--- src/rtl/ppu_line_doubler.sv ---
// Two-bank scanline buffer between the PPU palette lookup and the VGA controller.
// Each 256-px line is replayed at 2x in both axes, centred in the 640x480 frame.
module ppu_line_doubler #(
    parameter int               LINE_W   = 256,
    parameter int               PIX_W    = 6,
    parameter int               H_OFFSET = 64,
    parameter logic [PIX_W-1:0] BORDER   = 'h0F
) (
    input  logic             clk,
    input  logic             reset,
    input  logic             frame_start,
    input  logic             pix_valid,
    input  logic [PIX_W-1:0] pix_data,
    output logic             ready,
    input  logic             pix_ce,
    input  logic [9:0]       draw_x,
    input  logic [9:0]       draw_y,
    output logic [PIX_W-1:0] palette_idx,
    output logic             overrun,
    output logic             underrun
);

    localparam int AW = $clog2(LINE_W);

    typedef enum logic [1:0] {
        S_WAIT,
        S_LINE0,
        S_LINE1,
        S_STARVE
    } state_t;

    state_t           state, state_next;
    logic [AW-1:0]    wr_x;
    logic             wr_bank, rd_bank;
    logic [1:0]       full_cnt, full_next;
    logic             accept, wr_done, line_end, frame_top, rd_release;
    logic             in_window, show, starving;
    logic [AW-1:0]    rd_addr;

    logic [PIX_W-1:0] mem [2*LINE_W];

    assign ready      = (full_cnt != 2'd2);
    assign accept     = pix_valid && ready && !frame_start;
    assign wr_done    = accept && (wr_x == AW'(LINE_W - 1));
    assign line_end   = pix_ce && (draw_x == 10'd799);
    assign frame_top  = pix_ce && (draw_x == 10'd0) && (draw_y == 10'd0);
    assign rd_release = line_end && (state == S_LINE1);

    assign in_window = (draw_x >= 10'(H_OFFSET)) &&
                       (draw_x <  10'(H_OFFSET + 2*LINE_W)) &&
                       (draw_y <  10'd480);
    assign rd_addr   = AW'((draw_x - 10'(H_OFFSET)) >> 1);

    // A completed write and a released bank on the same clock cancel out.
    always_comb begin
        // NOTE: assign every always_comb output up front so no path leaves it unassigned (no latch).
        full_next = full_cnt;
        if (wr_done && !rd_release)
            full_next = full_cnt + 2'd1;
        else if (!wr_done && rd_release && full_cnt != 2'd0)
            full_next = full_cnt - 2'd1;
    end

    // State register
    always_ff @(posedge clk or negedge reset) begin
        // NOTE: sequential state uses non-blocking assignments so all registers update together.
        if (!reset)
            state <= S_WAIT;
        else
            state <= state_next;
    end

    // Next-state logic; an empty buffer at frame top starves the first row pair
    // so a line that arrives late still appears two rows further down.
    always_comb begin
        state_next = state;
        case (state)
            S_WAIT:
                if (frame_top)
                    state_next = (full_cnt != 2'd0) ? S_LINE0 : S_STARVE;
            S_LINE0:
                if (line_end)
                    state_next = S_LINE1;
            S_LINE1:
                if (line_end) begin
                    if (draw_y == 10'd479)
                        state_next = S_WAIT;
                    else if (full_next != 2'd0)
                        state_next = S_LINE0;
                    else
                        state_next = S_STARVE;
                end
            S_STARVE:
                if (line_end && draw_y[0] && full_next != 2'd0)
                    state_next = S_LINE0;
            default:
                state_next = S_WAIT;
        endcase
        if (frame_start)
            state_next = S_WAIT;
    end

    // Output decode
    always_comb begin
        show     = in_window && (state == S_LINE0 || state == S_LINE1);
        starving = pix_ce && ((state == S_STARVE) ||
                              (state == S_WAIT && frame_top && full_cnt == 2'd0));
    end

    // Write pointer, bank occupancy and read bank
    always_ff @(posedge clk or negedge reset) begin
        if (!reset) begin
            wr_x     <= '0;
            wr_bank  <= 1'b0;
            rd_bank  <= 1'b0;
            full_cnt <= 2'd0;
        end else if (frame_start) begin
            wr_x     <= '0;
            wr_bank  <= 1'b0;
            rd_bank  <= 1'b0;
            full_cnt <= 2'd0;
        end else begin
            full_cnt <= full_next;
            if (accept) begin
                wr_x <= wr_x + 1'b1;
                if (wr_done)
                    wr_bank <= ~wr_bank;
            end
            if (rd_release)
                rd_bank <= ~rd_bank;
        end
    end

    // NOTE: the line store has no reset; it is always written before it is displayed.
    always_ff @(posedge clk) begin
        if (accept)
            mem[{wr_bank, wr_x}] <= pix_data;
    end

    // Registered output: synchronous bank read, one pix_ce tick behind draw_x.
    always_ff @(posedge clk or negedge reset) begin
        if (!reset)
            palette_idx <= BORDER;
        else if (pix_ce)
            palette_idx <= show ? mem[{rd_bank, rd_addr}] : BORDER;
    end

    // Sticky error flags, cleared only by reset
    always_ff @(posedge clk or negedge reset) begin
        if (!reset) begin
            overrun  <= 1'b0;
            underrun <= 1'b0;
        end else begin
            if (pix_valid && !ready)
                overrun <= 1'b1;
            if (starving)
                underrun <= 1'b1;
        end
    end

endmodule
--- config.mk ---
export PLATFORM = ihp-sg13g2
export DESIGN_NAME = ppu_line_doubler
export DESIGN_NICKNAME = d
export VERILOG_FILES = /design/src/rtl/ppu_line_doubler.sv
export SDC_FILE = /design/constraint.sdc
export NUM_CORES = 2
export LEC_CHECK = 0
export BUFFER_PORTS_ARGS = -buffer_cell sg13g2_buf_2
export CAP_MARGIN = 25
export CORE_ASPECT_RATIO = 1.4
export CORE_MARGIN = 25
export CORE_UTILIZATION = 30
export DETAILED_ROUTE_END_ITERATION = 7
export GPL_TIMING_DRIVEN = 1
export MAX_ROUTING_LAYER = Metal4
export PLACE_DENSITY = 0.45
export SYNTH_ARGS = -nofsm -noshare
export SYNTH_HDL_FRONTEND = slang
export SYNTH_SLANG_ARGS = --single-unit
--- constraint.sdc ---
create_clock -name clk -period 2.5 [get_ports clk]
set_clock_uncertainty 0.2 [all_clocks]
set_input_delay 0.25 -clock clk [delete_from_list [all_inputs] [get_ports clk]]
set_output_delay 0.25 -clock clk [all_outputs]
set_load 0.005 [all_outputs]
==> results.md <==
* Commonest non-fill, non-tap cell in the layout: mux2_1
* Share of layout cells above drive strength 1 at 11.2%
* Syn Inst Count at 10578
* Xor-xnor portion of the synthesized cell area at 0.0593%
* Minimum clock period at 2.96 ns
* Vias in the first global route at 102921
* Synth area leaders: dfrbpq_1, mux2_1, mux4_1, buf_2, buf_1
* CTS Sinks at 3094
* Cell Rows at 296
* H-tree lvl count at 6
* Slowest stage delay, CP at 0.50 ns
* Total GRT Usage at 13.1%
* Logic pwr share at 4.5%
* Via density at 6.23
* DR pass1 iterations at 5
* Peak Freq at 337 MHz
* Die Ht at 1.17 mm
* IO buf count at 39
* I/O pin total at 40
* Primary FF master, synth: dfrbpq_1
* Hold Fails Final Rpt at 0
* Final RePlAce weighted congestion at 0.590
* Crit-path slowest cell: a221oi_1
* Req. time, crit path at 2.69 ns
* Slew Limit Fails at 0
* Crit share post-route at 119%
* CP top delay family: buffers and inverters
* Largest area contributor in the netlist: dfrbpq_1
* Slew headroom at 70.0%
* Actual slew at the worst max-slew pin at 0.752 ns
* HPWL after detailed placement at 596 mm
* Max-fanout violation count at 1
* Distinct cells, synth at 40
* Seq pwr share at 57.9%
* Worst-path maximum fanout at 8
* Maximum vdd drop at 10.2 mV
* Mux cell area share after synthesis at 30.8%
* Post-placement setup slack at -1.25 ns
* Routed vias at 94760
* Status: finished with violations
* Final WL at 764 mm
* Gr ovfl total at 0
* RSZ-0062 raised after global routing: true
* Cell with the most instances on the worst path: buf_8
* Final count of negative-setup-slack endpoints at 236
* Crit start category: input port
* Mapped Area at 269000 um^2
* Reg2reg path depth at 10
* Switching Fraction at 16.2%
* Min-Delay Path Class: flip-flop to flip-flop
* Post-synthesis simple-gate area fraction at 4.33%
* Clock root cell: buf_16
* Initial antenna violation count at 42
* Num CTS Buffers at 460
* CTS clk-pin slew, worst paths at 0.03 ns
* Die width at 851 um
* Largest family of logic cells by synthesized area: multiplexers
* Hold Path Stages at 1
* Failing checks: max-fanout violations, negative setup slack
* Setup ws final at -0.464 ns
* Crit end category: flip-flop
* Die area at 996000 um^2
* Synth-to-Final Area Change at 20.9%
* Post-DRT Antenna Nets at 0
* Critical-path cell list: buf_4 -> buf_8 -> buf_8 -> buf_8 -> buf_2 -> buf_16 -> buf_2 -> mux4_1 -> a21oi_2 -> buf_8 -> o21ai_1 -> a221oi_1 -> buf_4 -> a21o_1 -> a221oi_1 -> or3_1
* P per Cell Area at 357 nW/um^2
* Initial Util at 30.1%
* Core Area at 895000 um^2
* Pin count of the biggest net entering global routing at 9
* WP depth at 16
* Routed len/inst at 50.2 um
* Post-synthesis sequential area ratio at 56.3%
* Max-cap violation count at 0
* Syn_area_per_cell at 25.5 um^2
* Static leakage at 37700 nW
* Synth warn at 1
* DRT iter0 DRCs at 5573
* Synth top area share at 56.3%
* Switching power of the nets at 18.8 mW
* First-pass GRT wire length at 1030 mm
* Crit path kind: input port to flip-flop
* Compound-Gate Fraction of Synth Area at 2.89%
* Clk pwr share at 37.6%
* # Taps at 0
* Yosys reg bits at 3094
* Clock latency on the worst-skew pair at 0.51 ns
* CTS Buffer Depth at 4
* Most frequent cells in the layout: mux2_1, dfrbpq_1, tiehi
* CTS tree: done
* DRC Markers at 0
* Nets at 15218
* Sum Neg Setup Slack at -12.67 ns
* Worst path buffer plus inverter count at 9
* Worst EP arrival at 3.16 ns
* Internal power at 97.4 mW
## worst register-to-register path: cells and delay by family (launching register included)
| kind | cells | stage delay (ns) |
|---|---|---|
| compound gates | 5 | 1.16 |
| buf+inv | 2 | 0.27 |
| flops | 1 | 0.19 |
| mux | 1 | 0.17 |
| simple gates | 2 | 0.45 |
## final cells by class
class                      count  area, um^2
timing repair buffer        2488       26800
inverter                      34         187
sequential                  3094      152000
clock inverter                 1        7.26
fill                       54351      570000
multi-input combinational   6037      103000
tie                         3072       22300
antenna                       10        54.4
clock buffer                 481       21800
## synth_stat cells (all sizes together), types with 36 or more instances
library cell,count
nor2,479
a22oi,139
mux4,645
nand2b,274
a221oi,123
buf,1412
nand2,348
dfrbpq,3094
nand4,43
a21oi,101
nor2b,36
o21ai,345
and2,46
mux2,3217
nand3,130
## cell families (layout without fill, tap and decap cells)
logic type      after synthesis  after routing
xor+xnor                     11             11
compound gates              742            742
flops                      3094           3094
other cells                   1           3082
mux                        3862           3862
buf+inv                    1446           3004
simple gates               1422           1422
## flip-flops by register name, summed over array words and instances (netlist names)
register,cells
wr_x,8
state,2
rd_bank,1
underrun,1
mem,3072
full_cnt,2
overrun,1
palette_idx,6
wr_bank,1
## per-layer routing
metal	up-vias	GRT usage (%)	part of all wire, %	wire length (um)
Metal5	-	-	0	0
Metal4	0	0.460	2.8	21300
Metal3	1544	14.7	42	324000
Metal2	45861	23.8	55	419000
Metal1	47355	-	-	-
## metrics by stage
step	std cells	hold slack, ns	power, mW	util (%)	area [um^2]
after floorplan	13649	0.0675	70.9	-	292000
after global placement	14689	0.0777	73.0	33.8	303000
after detailed placement	14689	0.0784	73.0	33.8	303000
after CTS	15206	0.00808	116	36.3	325000
after global routing	15214	0.0164	119	36.3	325000
final	15217	0.0876	116	36.3	325000
## power groups by stage
stage	registers [mW]	logic (mW)	clock network (mW)
after floorplan	67.8	3.11	0
after global placement	67.8	5.16	0
after detailed placement	67.8	5.18	0
after CTS	67.3	5.23	43.8
after global routing	67.3	5.68	45.7
final	67.3	5.26	43.7
## path summary, 6_finish.rpt
check / from / endpoint / slack, ns
min in group asynchronous: reset / state[1] / 0.45
hold reg to reg: overrun / overrun / 0.09
setup / recovery: draw_x[3] / palette_idx[5] / -0.46
max in group asynchronous: reset / wr_x[4] / 1.40
hold / removal: overrun / overrun / 0.09
setup reg to reg: mem[67][5] / palette_idx[5] / -0.03
## repair_timing
action,in CTS,in global routing
pin swaps,8,17
setup buffers,1,4
endpoints found under the hold margin,162,0
endpoints found under the setup margin,278,598
hold buffers,36,0
resized for setup,49,37
Note: power is estimated with default switching activity, not from simulation.
